`config.mk`:
```
export PLATFORM = ihp-sg13g2
export DESIGN_NAME = id_ex_stage
export DESIGN_NICKNAME = d
export VERILOG_FILES = /design/src/rtl/id_ex_stage.sv
export SDC_FILE = /design/constraint.sdc
export NUM_CORES = 1
export LEC_CHECK = 0
export ABC_AREA = 1
export BUFFER_PORTS_ARGS = -buffer_cell sg13g2_buf_2
export CELL_PAD_IN_SITES_DETAIL_PLACEMENT = 2
export CELL_PAD_IN_SITES_GLOBAL_PLACEMENT = 2
export CORE_MARGIN = 30
export CORE_UTILIZATION = 31
export DETAILED_ROUTE_END_ITERATION = 12
export PLACE_DENSITY = 0.87
export SKIP_CTS_REPAIR_TIMING = 1
export SLEW_MARGIN = 5
export SYNTH_ARGS = -nofsm -noshare
export SYNTH_HDL_FRONTEND = slang
export SYNTH_SLANG_ARGS = --single-unit
export TNS_END_PERCENT = 50
```
`constraint.sdc`:
```
create_clock -name clk -period 1.3 [get_ports clk]
set_input_delay 0.13 -clock clk [delete_from_list [all_inputs] [get_ports clk]]
set_output_delay 0.13 -clock clk [all_outputs]
set_load 0.01 [all_outputs]
```
`src/rtl/id_ex_stage.sv`:
```
// ID/EX pipeline register with operand forwarding and ALU-control decode.
// Holds one decoded instruction for the EX stage. Resolves RAW hazards
// against EX/MEM and MEM/WB results, and drives the ALU operands/opcode
// together with the control bits and store data headed toward MEM.
module id_ex_stage #(
    parameter int XLEN       = 32,
    parameter int REG_ADDR_W = 5
) (
    input  logic                  clk,
    input  logic                  rst,
    input  logic                  stall,
    input  logic                  flush,
    input  logic                  id_valid,
    input  logic [XLEN-1:0]       id_pc,
    input  logic [XLEN-1:0]       id_rs1_data,
    input  logic [XLEN-1:0]       id_rs2_data,
    input  logic [XLEN-1:0]       id_imm,
    input  logic [REG_ADDR_W-1:0] id_rs1,
    input  logic [REG_ADDR_W-1:0] id_rs2,
    input  logic [REG_ADDR_W-1:0] id_rd,
    input  logic [1:0]            id_alu_class,
    input  logic [2:0]            id_funct3,
    input  logic                  id_funct7_5,
    input  logic                  id_a_sel_pc,
    input  logic                  id_b_sel_imm,
    input  logic                  id_reg_write,
    input  logic                  id_mem_read,
    input  logic                  id_mem_write,
    input  logic                  exmem_reg_write,
    input  logic [REG_ADDR_W-1:0] exmem_rd,
    input  logic [XLEN-1:0]       exmem_result,
    input  logic                  memwb_reg_write,
    input  logic [REG_ADDR_W-1:0] memwb_rd,
    input  logic [XLEN-1:0]       memwb_result,
    output logic [XLEN-1:0]       alu_a,
    output logic [XLEN-1:0]       alu_b,
    output logic [3:0]            alu_sel,
    output logic                  ex_valid,
    output logic [REG_ADDR_W-1:0] ex_rd,
    output logic                  ex_reg_write,
    output logic                  ex_mem_read,
    output logic                  ex_mem_write,
    output logic [XLEN-1:0]       ex_store_data,
    output logic [XLEN-1:0]       ex_pc
);

    typedef enum logic [3:0] {
        ALU_ADD  = 4'b0000,
        ALU_SUB  = 4'b0001,
        ALU_SLL  = 4'b0010,
        ALU_SLT  = 4'b0011,
        ALU_SLTU = 4'b0100,
        ALU_XOR  = 4'b0101,
        ALU_OR   = 4'b0110,
        ALU_AND  = 4'b0111,
        ALU_SRL  = 4'b1000,
        ALU_SRA  = 4'b1001
    } alu_op_t;

    logic                  valid_q;
    logic [XLEN-1:0]       pc_q;
    logic [XLEN-1:0]       rs1_data_q;
    logic [XLEN-1:0]       rs2_data_q;
    logic [XLEN-1:0]       imm_q;
    logic [REG_ADDR_W-1:0] rs1_q;
    logic [REG_ADDR_W-1:0] rs2_q;
    logic [REG_ADDR_W-1:0] rd_q;
    logic [1:0]            alu_class_q;
    logic [2:0]            funct3_q;
    logic                  funct7_5_q;
    logic                  a_sel_pc_q;
    logic                  b_sel_imm_q;
    logic                  reg_write_q;
    logic                  mem_read_q;
    logic                  mem_write_q;

    logic [XLEN-1:0]       fwd_rs1;
    logic [XLEN-1:0]       fwd_rs2;
    alu_op_t               alu_op;

    // Pipeline register: reset/flush insert a bubble, stall refreshes operands, otherwise load from ID
    always_ff @(posedge clk) begin
        if (rst || flush) begin
            valid_q     <= 1'b0;
            pc_q        <= '0;
            rs1_data_q  <= '0;
            rs2_data_q  <= '0;
            imm_q       <= '0;
            rs1_q       <= '0;
            rs2_q       <= '0;
            rd_q        <= '0;
            alu_class_q <= '0;
            funct3_q    <= '0;
            funct7_5_q  <= 1'b0;
            a_sel_pc_q  <= 1'b0;
            b_sel_imm_q <= 1'b0;
            reg_write_q <= 1'b0;
            mem_read_q  <= 1'b0;
            mem_write_q <= 1'b0;
        end else if (stall) begin
            rs1_data_q <= fwd_rs1;
            rs2_data_q <= fwd_rs2;
        end else begin
            valid_q     <= id_valid;
            pc_q        <= id_pc;
            rs1_data_q  <= id_rs1_data;
            rs2_data_q  <= id_rs2_data;
            imm_q       <= id_imm;
            rs1_q       <= id_rs1;
            rs2_q       <= id_rs2;
            rd_q        <= id_rd;
            alu_class_q <= id_alu_class;
            funct3_q    <= id_funct3;
            funct7_5_q  <= id_funct7_5;
            a_sel_pc_q  <= id_a_sel_pc;
            b_sel_imm_q <= id_b_sel_imm;
            reg_write_q <= id_reg_write;
            mem_read_q  <= id_mem_read;
            mem_write_q <= id_mem_write;
        end
    end

    // Forwarding muxes: the younger EX/MEM result overrides MEM/WB; x0 never forwards
    always_comb begin
        fwd_rs1 = rs1_data_q;
        if (memwb_reg_write && (memwb_rd != '0) && (memwb_rd == rs1_q)) begin
            fwd_rs1 = memwb_result;
        end
        if (exmem_reg_write && (exmem_rd != '0) && (exmem_rd == rs1_q)) begin
            fwd_rs1 = exmem_result;
        end
        fwd_rs2 = rs2_data_q;
        if (memwb_reg_write && (memwb_rd != '0) && (memwb_rd == rs2_q)) begin
            fwd_rs2 = memwb_result;
        end
        if (exmem_reg_write && (exmem_rd != '0) && (exmem_rd == rs2_q)) begin
            fwd_rs2 = exmem_result;
        end
    end

    // ALU opcode decode; funct7_5 selects SUB only for R-type, SRA for both shift forms
    always_comb begin
        alu_op = ALU_ADD;
        case (alu_class_q)
            2'b00: alu_op = ALU_ADD;
            2'b01: alu_op = ALU_SUB;
            default: begin
                case (funct3_q)
                    3'b000:  alu_op = (alu_class_q == 2'b10 && funct7_5_q) ? ALU_SUB : ALU_ADD;
                    3'b001:  alu_op = ALU_SLL;
                    3'b010:  alu_op = ALU_SLT;
                    3'b011:  alu_op = ALU_SLTU;
                    3'b100:  alu_op = ALU_XOR;
                    3'b101:  alu_op = funct7_5_q ? ALU_SRA : ALU_SRL;
                    3'b110:  alu_op = ALU_OR;
                    default: alu_op = ALU_AND;
                endcase
            end
        endcase
    end

    assign alu_a         = a_sel_pc_q ? pc_q : fwd_rs1;
    assign alu_b         = b_sel_imm_q ? imm_q : fwd_rs2;
    assign alu_sel       = alu_op;
    assign ex_valid      = valid_q;
    assign ex_rd         = rd_q;
    assign ex_reg_write  = reg_write_q & valid_q;
    assign ex_mem_read   = mem_read_q & valid_q;
    assign ex_mem_write  = mem_write_q & valid_q;
    assign ex_store_data = fwd_rs2;
    assign ex_pc         = pc_q;

endmodule

```
# Yosys cells after proc, flatten, opt, wreduce, memory -nomap -nowiden
# Index checks and enable logic that the tools add are counted.
# classes
div_mod_pow	0
n_lt_le_gt_ge	0
n_mul	0
bitwise	3
n_reduce_logical	12
add_sub_neg	0
mux	12
n_eq_ne	12
n_shift	0
# ops
cell	n
2-to-1 mux 32 bit	8
one-hot mux 4 bit (7 select lines)	1
equality test 5 bit	4
nonzero test 5 bit	2
equality test 3 bit, second input constant	3
one-hot mux 4 bit (2 select lines)	1
logical AND 1 bit	7
equality test 3 x 2 -> 1 bit, second input constant	2
bitwise AND 1 bit	3
equality test 3 x 1 -> 1 bit, second input constant	1
zero test 3 bit	1
equality test 2 x 1 -> 1 bit, second input constant	1
equality test 2 bit, second input constant	1
zero test 2 bit	1
2-to-1 mux 1 bit	2
logical OR 1 bit	1
# totals
regBits	155
in_bits	235
ram_bits	0
n_memories	0
romBits	0
output_inout_bits	141
latch_bits	0
wordCells	55

# Logic depth before layout (Yosys ltp)
# Gate-level depths: netlist of run 1.
# logic_depth
word_depth	6
mapped_depth	10
mapped_depth_nobuf	8

# Worst setup path before layout of run 1
# Ideal clock, no wire load.
# synth_path
kind	register -> output
start	register rs2_q[2]
end	output alu_b[10]
t_arrival_ps	989
path_stages_with_launch	11
path_slack_ps	181
path_buffers	2
t_required_ps	1170
cell_sequence	dfrbpq_1 -> xor2_1 -> nor2_1 -> nor2b_2 -> buf_8 -> nand2_2 -> buf_8 -> nand2_2 -> nand3_1 -> nand2_2 -> a21oi_2
# synth_via
elab_chain_len	5
elab_cells_between_ends	7
classes_between	2 x eq/ne; 3 x mux; 2 x reduce/logical
# synth_lines
element	line	source
start, declared	66	logic [REG_ADDR_W-1:0] rs2_q;
start signal, assigned	110	rs2_q <= id_rs2;
equality test 5 bit	133	if (memwb_reg_write && (memwb_rd != '0) && (memwb_rd == rs2_q)) begin
logical AND 1 bit	133	
2-to-1 mux 32 bit	133	
2-to-1 mux 32 bit *	136	if (exmem_reg_write && (exmem_rd != '0) && (exmem_rd == rs2_q)) begin
2-to-1 mux 32 bit *	163	assign alu_b = b_sel_imm_q ? imm_q : fwd_rs2;
end, declared	36	output logic [XLEN-1:0] alu_b,
# Every way passes the cells marked *; elsewhere a longest branch is shown, timed or not.

# Worst setup path after layout of run 1
# layout_path
start	register rs2_q[0]
end	output alu_b[11]
# Same word-level chain as after synthesis.

==> results of run 1 <==
## cell type report
| class | instances | area (um^2) | share of cell area |
|---|---|---|---|
| clock inverters | 5 | 27.2 | 0.000949 |
| inverters | 163 | 934 | 0.0326 |
| flip-flops and latches | 155 | 7610 | 0.266 |
| clock buffers | 49 | 1500 | 0.0525 |
| repair buffers | 808 | 9490 | 0.331 |
| tie cells | 155 | 1120 | 0.0392 |
| multi-input cells | 817 | 7980 | 0.278 |
## kinds of logic after synthesis
family	count (synthesis)	share of synthesized area
xor gates and xnor gates	20	0.0171
and+or+nand+nor	416	0.206
DFF	155	0.446
buffers and inverters	263	0.107
other	1	0.000427
AOI/OAI and AO/OA	381	0.223
## worst reg2reg max path, stage delays in order (launching register included)
cell and delay (ns):
dfrbpq_2 0.20, xor2_1 0.11, nor2_1 0.11, nor2b_2 0.17, buf_8 0.11, nand2_2 0.06, buf_8 0.11, buf_16 0.08
buf_1 0.08, nand2_2 0.03, nand3_1 0.11, nand2_2 0.11, buf_1 0.09, buf_2 0.08, a21oi_2 0.06
## routing by layer
metal,GRT usage,vias up
Metal2,0.262,6519
Metal4,0.00392,2
Metal5,0,-
Metal1,-,5834
Metal3,0.152,381
## state kept, by name, summed over array words and instances (netlist names)
register     count
ex_pc           32
imm_q           32
rs1_data_q      32
rs2_data_q      32
ex_rd            5
rs1_q            5
rs2_q            5
funct3_q         3
alu_class_q      2
a_sel_pc_q       1
b_sel_imm_q      1
ex_valid         1
funct7_5_q       1
mem_read_q       1
mem_write_q      1
reg_write_q      1
## final timing paths
| path | startpoint | endpoint | slack (ns) | cells after the start |
|---|---|---|---|---|
| setup reg to reg | rs2_q[0] | rs2_data_q[11] | -0.35 | 14 |
| hold / removal | exmem_result[27] | rs1_data_q[27] | 0.06 | 5 |
| setup / recovery | rs2_q[0] | alu_b[11] | -0.68 | 13 |
| hold reg to reg | imm_q[19] | imm_q[19] | 0.33 | 2 |
## layout by cell type, fill, tap and decap left out, types with 2 or more instances in the layout
master / count
nor3_1: 5
xor2_1: 6
nand2_2: 119
dlygate4sd3_1: 155
nor2b_2: 2
dfrbpq_2: 10
buf_1: 167
buf_2: 399
a21oi_1: 131
inv_2: 16
nand3_1: 131
buf_8: 94
o21ai_1: 157
dfrbpq_1: 145
nand2_1: 87
buf_4: 16
inv_1: 150
nor2_1: 69
buf_16: 26
tiehi: 155
a21oi_2: 92
xnor2_1: 14
nor3_2: 2
## power by group through the flow
stage / Clock (mW) / Sequential, mW / Combinational (mW)
2_1_floorplan: 0 / 6.81 / 0.724
3_3_place_gp: 0 / 6.82 / 1.58
3_5_place_dp: 0 / 6.83 / 1.64
4_1_cts: 5.55 / 6.77 / 1.66
5_1_grt: 5.91 / 6.80 / 2.48
6_report: 5.70 / 6.79 / 2.32
## through the flow
stage	utilization	hold slack, ns	setup WS (ns)	power [mW]
2_1_floorplan	-	0.230	0.181	7.53
5_1_grt	0.532	0.0469	-0.811	15.2
4_1_cts	0.456	-0.114	-0.637	14.0
6_report	0.532	0.0561	-0.678	14.8
3_3_place_gp	0.427	0.299	-0.132	8.40
3_5_place_dp	0.427	0.304	-0.170	8.46
==> impl_metrics.csv, run 1 <==
group,metric,value,unit
run_status,status,"finished with violations",
run_status,violations,"max-fanout violations, negative setup slack",
placed_design,gp_congestion,0.586,
yosys,ys_warn_count,1,
yosys,syn_area,17000,um^2
power_and_ir_drop,p_sw_frac,0.226,
yosys,post_synth.cell_area_avg,13.8,um^2
worst_setup_path,path_max_fanout,7,
sta,tns,-60.30,ns
placed_design,dp.cells,1892,
finish,drive_gt1_frac,0.362,
sta,hold_viol_final,0,
yosys,synthTopCellsByCount,"a21oi_1, inv_1, o21ai_1, dfrbpq_1, nand2_1",
die,core,53900,um^2
worst_setup_path,arrival,1.85,ns
yosys,synth_top_area_share,0.446,
placed_design,place_area,23000,um^2
power_and_ir_drop,peakVddDrop,11.3,mV
power_and_ir_drop,power_density,517,nW/um^2
placed_design,port_buffers,375,
sta,min_period,1.98,ns
sta,period_share,1.52,
drt,finalWirelength,88100,um
finish,syn_to_final_growth,68.5,%
worst_setup_path,slowest_stage,"dfrbpq_2",
drt,drc,0,
yosys,ys_top_cells_by_area,"dfrbpq_1, a21oi_1, o21ai_1, nand3_1, nand2_1",
worst_setup_path,critPathTopFamily,"simple AND/OR/NAND/NOR gates",
global_routing,gr-usage-all-layers,0.101,
worst_setup_path,slowest_delay,0.20,ns
drt,dr_wl_metal3,32400,um
yosys,yosysMostFrequentCell,"a21oi_1",
worst_setup_path,cpMostUsedCell,"nand2_2",
global_routing,grt_max_degree,17,
yosys,yosysUniqueCellTypes,21,
yosys,synth_seq_cells,155,
global_routing,antenna_found_initial,1,
yosys,seq_area_frac_synth,0.446,
hold_path,hold_path_class,"input port to register",
yosys,syn_inst,1236,
finish,num-nets-final,2384,
sta,fin_ws,-0.678,ns
drt,wl_per_cell,41.0,um
drt,via_count,12736,
sta,worst_slew_pin_slew,0.340,ns
sta,drv_fanout,1,
sta,finalMaxSlewViolations,0,
drt,wl_metal2,51200,um
drt,drt_iter0_drc,957,
finish,final_design_area_no_fill,28700,um^2
power_and_ir_drop,p_int,11.5,mW
yosys,yosys.area.top_type,"dfrbpq_1",
worst_setup_path,path_class,"register to primary output",
die,rows,61,
sta,clock_skew,0.0140,ns
global_routing,grt_pass1_vias,11657,
finish,diodes,0,
clock_network,root_buffer,"buf_8",
clock_network,htree_num_levels,5,
drt,dr.pass1.iters,5,
worst_setup_path,worstPathRequired,1.17,ns
die,dieArea,86600,um^2
drt,drt-vias-per-instance,5.92,
die,die_height,294,um
power_and_ir_drop,leakage,1780,nW
global_routing,grt_pass1_wl,95900,um
flow_run,drv_cap,0,
die,pin_count,376,
die,die_w,294,um
sta,relSlewSlack,0.865,
finish,instances_no_fill,2152,
clock_network,clock_latency,0.39,ns
worst_setup_path,path_buf_inv,5,
worst_setup_path,start_kind,"register",
yosys,synth_flop_cell,"dfrbpq_1",
die,nWellTaps,0,
power_and_ir_drop,power_frac_clock,0.385,
clock_network,cts_tree,"done",
worst_setup_path,critPathCaptureType,"primary output",
clock_network,path_clk_slew,0.03,ns
drt,metal4_length,4600,um
global_routing,overflow,0,
power_and_ir_drop,power_frac_seq,0.459,
sta,finalSetupViolCount,160,
die,start_util,0.316,
finish,fill_cells,3516,
clock_network,clkSinkCount,155,
power_and_ir_drop,power.switching,3.35,mW
worst_setup_path,cp_cell_sequence,"xor2_1 > nor2_1 > nor2b_2 > buf_8 > nand2_2 > buf_8 > buf_16 > buf_1 > nand2_2 > nand3_1 > nand2_2 > a21oi_2 > buf_2",
sta,fmax,506,MHz
placed_design,dpl.hpwl,57400,um
power_and_ir_drop,combPwrFrac,0.157,
drt,ant_nets,0,
clock_network,clockBufferDepth,3,
clock_network,cts_buffers,49,
sta,grt_setup_unrepaired,"true",
No activity file was read; power rests on OpenSTA's default activity.
==> run 2: changes to the inputs <==
Settings changed: ABC_AREA 1 to default, CORE_ASPECT_RATIO from default to 1.5, CORE_UTILIZATION 31 to 32.
==> run 2 against run 1 <==
Compared with the run above: worst hold slack worse by 0.033 ns; the run still ends with max-fanout violations, negative setup slack unresolved; count of clock-buffer cells in the layout unchanged; synthesized area rose by 5.8%; via count up 8.3%; register-to-register slack worse by 0.07 ns; cell area up 1.8%; first-iteration DRC count is 7.8% higher; critical path depth decreased by 3; sequential power decreased by 1%; combinational power shrank 12%.
==> impl_metrics.csv, run 2 <==
group,metric,value,unit
run_status,status,"finished with violations",
run_status,violations,"max-fanout violations, negative setup slack",
die,die_height,351,um
yosys,synthTopCellsByCount,"dfrbpq_1, a22oi_1, a21oi_1, nor2b_1, nand2_1",
clock_network,clockBufferDepth,3,
sta,worst_slew_pin_slew,0.264,ns
global_routing,grt_max_degree,17,
clock_network,htree_num_levels,5,
yosys,yosys.area.top_type,"dfrbpq_1",
die,dieArea,88900,um^2
drt,via_count,13791,
die,pin_count,376,
finish,final_design_area_no_fill,29200,um^2
yosys,synth_top_area_share,0.422,
power_and_ir_drop,peakVddDrop,20.8,mV
power_and_ir_drop,power.total,16.6,mW
die,nWellTaps,0,
clock_network,clock_latency,0.30,ns
yosys,syn_area,18000,um^2
finish,final_common_cell,"buf_2",
drt,ant_nets,0,
worst_setup_path,path_class,"register to primary output",
global_routing,antenna_found_initial,0,
finish,utilization,0.526,
sta,finalSetupViolCount,160,
worst_setup_path,worstPathRequired,1.17,ns
yosys,seq_area_frac_synth,0.422,
global_routing,gr-usage-all-layers,0.118,
yosys,synth_seq_cells,155,
drt,drt_iter0_drc,1032,
yosys,yosysUniqueCellTypes,29,
sta,fin_ws,-0.508,ns
placed_design,place_area,24500,um^2
yosys,synth_flop_cell,"dfrbpq_1",
placed_design,dpl.hpwl,63900,um
sta,tns,-49.89,ns
worst_setup_path,arrival,1.68,ns
die,die_w,254,um
die,start_util,0.325,
clock_network,path_clk_slew,0.02,ns
clock_network,cts_tree,"done",
sta,drv_fanout,1,
yosys,ys_warn_count,1,
finish,most-common-layout-cells,"buf_2, buf_1, tiehi",
placed_design,port_buffers,375,
sta,hold_viol_final,0,
drt,drc,0,
placed_design,gp_congestion,0.581,
finish,syn_to_final_growth,62.0,%
hold_path,hold_path_class,"input port to register",
drt,finalWirelength,94800,um
worst_setup_path,start_kind,"register",
sta,grt_setup_unrepaired,"true",
sta,clock_skew,0.00807,ns
global_routing,grt_pass1_wl,114000,um
yosys,yosysMostFrequentCell,"dfrbpq_1",
power_and_ir_drop,power_density,568,nW/um^2
drt,wl_per_cell,44.7,um
flow_run,drv_cap,0,
die,rows,76,
sta,period_share,1.39,
worst_setup_path,path_max_fanout,8,
sta,relSlewSlack,0.895,
yosys,ys_top_cells_by_area,"dfrbpq_1, a22oi_1, a21oi_1, a221oi_1, nor2b_1",
drt,drt-vias-per-instance,6.50,
global_routing,overflow,0,
sta,min_period,1.81,ns
worst_setup_path,critPathCaptureType,"primary output",
global_routing,grt_pass1_vias,12870,
die,core,55400,um^2
power_and_ir_drop,leakage,1850,nW
finish,instances_no_fill,2121,
drt,dr.pass1.iters,5,
finish,diodes,0,
finish,drive_gt1_frac,0.290,
sta,fmax,553,MHz
clock_network,cts_buffers,49,
sta,finalMaxSlewViolations,0,
yosys,syn_inst,1232,
clock_network,clkSinkCount,155,
clock_network,root_buffer,"buf_16",
yosys,post_synth.cell_area_avg,14.6,um^2
finish,num-nets-final,2353,
placed_design,dp.cells,1950,
## run 2: cells by family after synthesis
logic type / Yosys count / share of synthesized area
AOI/OAI and AO/OA: 385 / 0.226
xor gates and xnor gates: 19 / 0.0153
buffers and inverters: 163 / 0.0863
DFF: 155 / 0.422
other: 1 / 0.000403
and+or+nand+nor: 509 / 0.250
## run 2: metal layers
layer / vias up / track usage / wire, um
Metal4: 4 / 0.00989 / 6760
Metal1: 6072 / - / -
Metal3: 683 / 0.170 / 36800
Metal2: 7032 / 0.307 / 51200
Metal5: - / 0 / 50
## run 2: path summary, 6_finish.rpt
check	from	to	slack (ns)	cells past startpoint
worst max-delay path	rs2_q[2]	alu_b[28]	-0.51	10
worst min-delay path	id_imm[10]	imm_q[10]	0.02	3
worst max register to register	rs2_q[0]	rs2_data_q[7]	-0.42	14
worst min register to register	imm_q[13]	imm_q[13]	0.30	2
## run 2: layout make-up
class | instances | area (um^2)
clock inverters | 5 | 27.2
tie cells | 155 | 1120
clock buffers | 49 | 2220
flip-flops and latches | 155 | 7610
repair buffers | 809 | 8970
inverters | 35 | 191
multi-input cells | 913 | 9020
fillers | 3541 | 26300
## run 2: metrics by stage
stage | setup slack, ns | hold WS (ns)
floorplan | 0.146 | 0.244
global placement | -0.179 | 0.285
detailed placement | -0.314 | 0.294
CTS | -0.706 | -0.0292
global route | -0.653 | -0.00799
finish | -0.508 | 0.0230
## run 2: where the power goes
part           total, mW  switching, mW  internal [mW]
registers           6.72         0.0681           6.65
clock network       7.78           2.31           5.47
logic               2.05           1.09          0.965
## run 2: worst max-delay path: stages, from the launching register on
cell and delay [ns]:
dfrbpq_2 0.19, buf_1 0.10, xnor2_1 0.15, nand2_2 0.10
or3_1 0.18, buf_8 0.11, buf_16 0.08, buf_1 0.10
nor3_2 0.14, a221oi_1 0.09, buf_2 0.12
==> run 3: changes to the inputs <==
Settings changed: ABC_AREA from default to 1, CORE_UTILIZATION 32 to 31.
==> run 3 against run 2 <==
Compared with the run above: the run still ends with max-fanout violations, negative setup slack unresolved; die area is 2.0% lower; fmax fell by 2.6%; sequential power up 1%; sequential cell count stayed put; non-clock buffer count is 74 lower; routed wire length is 17% lower; utilization decreased by 0.73 points; critical endpoint is now alu_b[20].
==> impl_metrics.csv, run 3 (synthesis results as in run 1) <==
group,metric,value,unit
placed_design,place_area,23300,um^2
finish,final_design_area_no_fill,28000,um^2
sta,fmax,539,MHz
die,dieArea,87200,um^2
die,nWellTaps,0,
drt,finalWirelength,78600,um
finish,final_common_cell,"buf_2",
power_and_ir_drop,leakage,1830,nW
drt,drc,0,
clock_network,root_buffer,"buf_16",
drt,drt_iter0_drc,828,
worst_setup_path,arrival,1.73,ns
power_and_ir_drop,power_density,588,nW/um^2
finish,fill_cells,3468,
finish,drive_gt1_frac,0.381,
sta,finalSetupViolCount,158,
worst_setup_path,start_kind,"register",
finish,syn_to_final_growth,64.8,%
die,die_height,347,um
run_status,violations,"max-fanout violations, negative setup slack",
placed_design,dpl.hpwl,54800,um
clock_network,cts_tree,"done",
run_status,status,"finished with violations",
worst_setup_path,reg2reg_depth,13,
drt,ant_nets,0,
sta,clock_skew,0.0124,ns
power_and_ir_drop,power_frac_seq,0.412,
sta,finalMaxSlewViolations,0,
clock_network,htree_num_levels,5,
sta,min_period,1.86,ns
drt,dr.pass1.iters,5,
die,rows,75,
power_and_ir_drop,peakVddDrop,17.0,mV
sta,relSlewSlack,0.861,
global_routing,grt_max_degree,17,
power_and_ir_drop,combPwrFrac,0.126,
global_routing,overflow,0,
clock_network,clkSinkCount,155,
global_routing,grt_pass1_wl,92200,um
global_routing,antenna_found_initial,0,
placed_design,gp_congestion,0.566,
hold_path,hold_path_class,"input port to register",
sta,grt_setup_unrepaired,"true",
finish,diodes,0,
worst_setup_path,path_max_fanout,8,
global_routing,gr-usage-all-layers,0.0969,
global_routing,grt_pass1_vias,11527,
placed_design,post-place-ws,-0.164,ns
power_and_ir_drop,power.switching,3.36,mW
die,pin_count,376,
flow_run,drv_cap,0,
sta,period_share,1.43,
finish,most-common-layout-cells,"buf_2, buf_1, o21ai_1",
sta,fin_ws,-0.556,ns
power_and_ir_drop,p_int,13.1,mW
worst_setup_path,worstPathRequired,1.17,ns
worst_setup_path,slowest_stage,"dfrbpq_2",
sta,hold_viol_final,0,
power_and_ir_drop,power_frac_clock,0.462,
clock_network,path_clk_slew,0.02,ns
sta,worst_slew_pin_slew,0.347,ns
drt,wl_per_cell,37.8,um
hold_path,holdPathStages,3,
die,start_util,0.315,
die,core,54000,um^2
drt,via_count,11873,
clock_network,clockBufferDepth,3,
clock_network,clock_latency,0.30,ns
placed_design,port_buffers,375,
power_and_ir_drop,power.total,16.5,mW
worst_setup_path,critPathCaptureType,"primary output",
sta,drv_fanout,1,
finish,num-nets-final,2311,
worst_setup_path,path_class,"register to primary output",
worst_setup_path,cp_cell_sequence,"xnor2_1 > nand2_2 > nor3_2 > nand2_1 > buf_4 > inv_2 > buf_8 > buf_8 > nand2_1 > nand2_2 > a21oi_2 > buf_2",
drt,drt-vias-per-instance,5.71,
clock_network,cts_buffers,49,
die,die_w,251,um
power_and_ir_drop,p_sw_frac,0.204,
worst_setup_path,slowest_delay,0.21,ns
run 3: layout make-up:
type / count / area, um^2 / area share
multi-input cells: 817 / 8070 / 0.288
repair buffers: 735 / 8060 / 0.288
flip-flops and latches: 155 / 7610 / 0.271
clock buffers: 49 / 2220 / 0.0793
tie cells: 155 / 1120 / 0.0401
inverters: 163 / 925 / 0.0330
clock inverters: 5 / 27.2 / 0.000971
run 3: critical path, delay by kind of cell, from the launching register on:
family / cells / cell delay, ns
flops: 1 / 0.21
compound gates: 1 / 0.07
simple gates: 5 / 0.53
xor+xnor: 1 / 0.16
buf+inv: 5 / 0.44
run 3: path summary, 6_finish.rpt:
check,start,end,slack (ns)
max,rs2_q[4],alu_b[20],-0.56
min,id_imm[26],imm_q[26],0.01
max reg2reg,rs2_q[4],rs2_data_q[12],-0.29
min reg2reg,imm_q[11],imm_q[11],0.33
run 3: metrics by stage:
stage	hold slack, ns	utilization	cells	setup TNS (ns)
2_1_floorplan	0.230	-	1390	0
3_3_place_gp	0.299	0.430	1908	-4.60
3_5_place_dp	0.304	0.430	1910	-11.67
4_1_cts	-0.0427	0.472	1964	-55.06
5_1_grt	-0.0430	0.519	2079	-70.99
6_report	0.0124	0.519	2079	-50.73
run 3: power by group through the flow:
stage	Sequential, mW	Clock, mW	Combinational [mW]
floorplan	6.81	0	0.724
global placement	6.81	0	1.56
detailed placement	6.82	0	1.63
CTS	6.78	7.54	1.65
global route	6.81	7.86	2.25
finish	6.80	7.61	2.08
run 3: layer usage:
layer / part of all wire / GRT usage / wire length, um / vias to the layer above
Metal1: - / - / - / 5702
Metal2: 0.56 / 0.245 / 44200 / 5846
Metal3: 0.39 / 0.146 / 30600 / 319
Metal4: 0.048 / 0.00546 / 3770 / 6
Metal5: 0.00048 / 0 / 38 / -
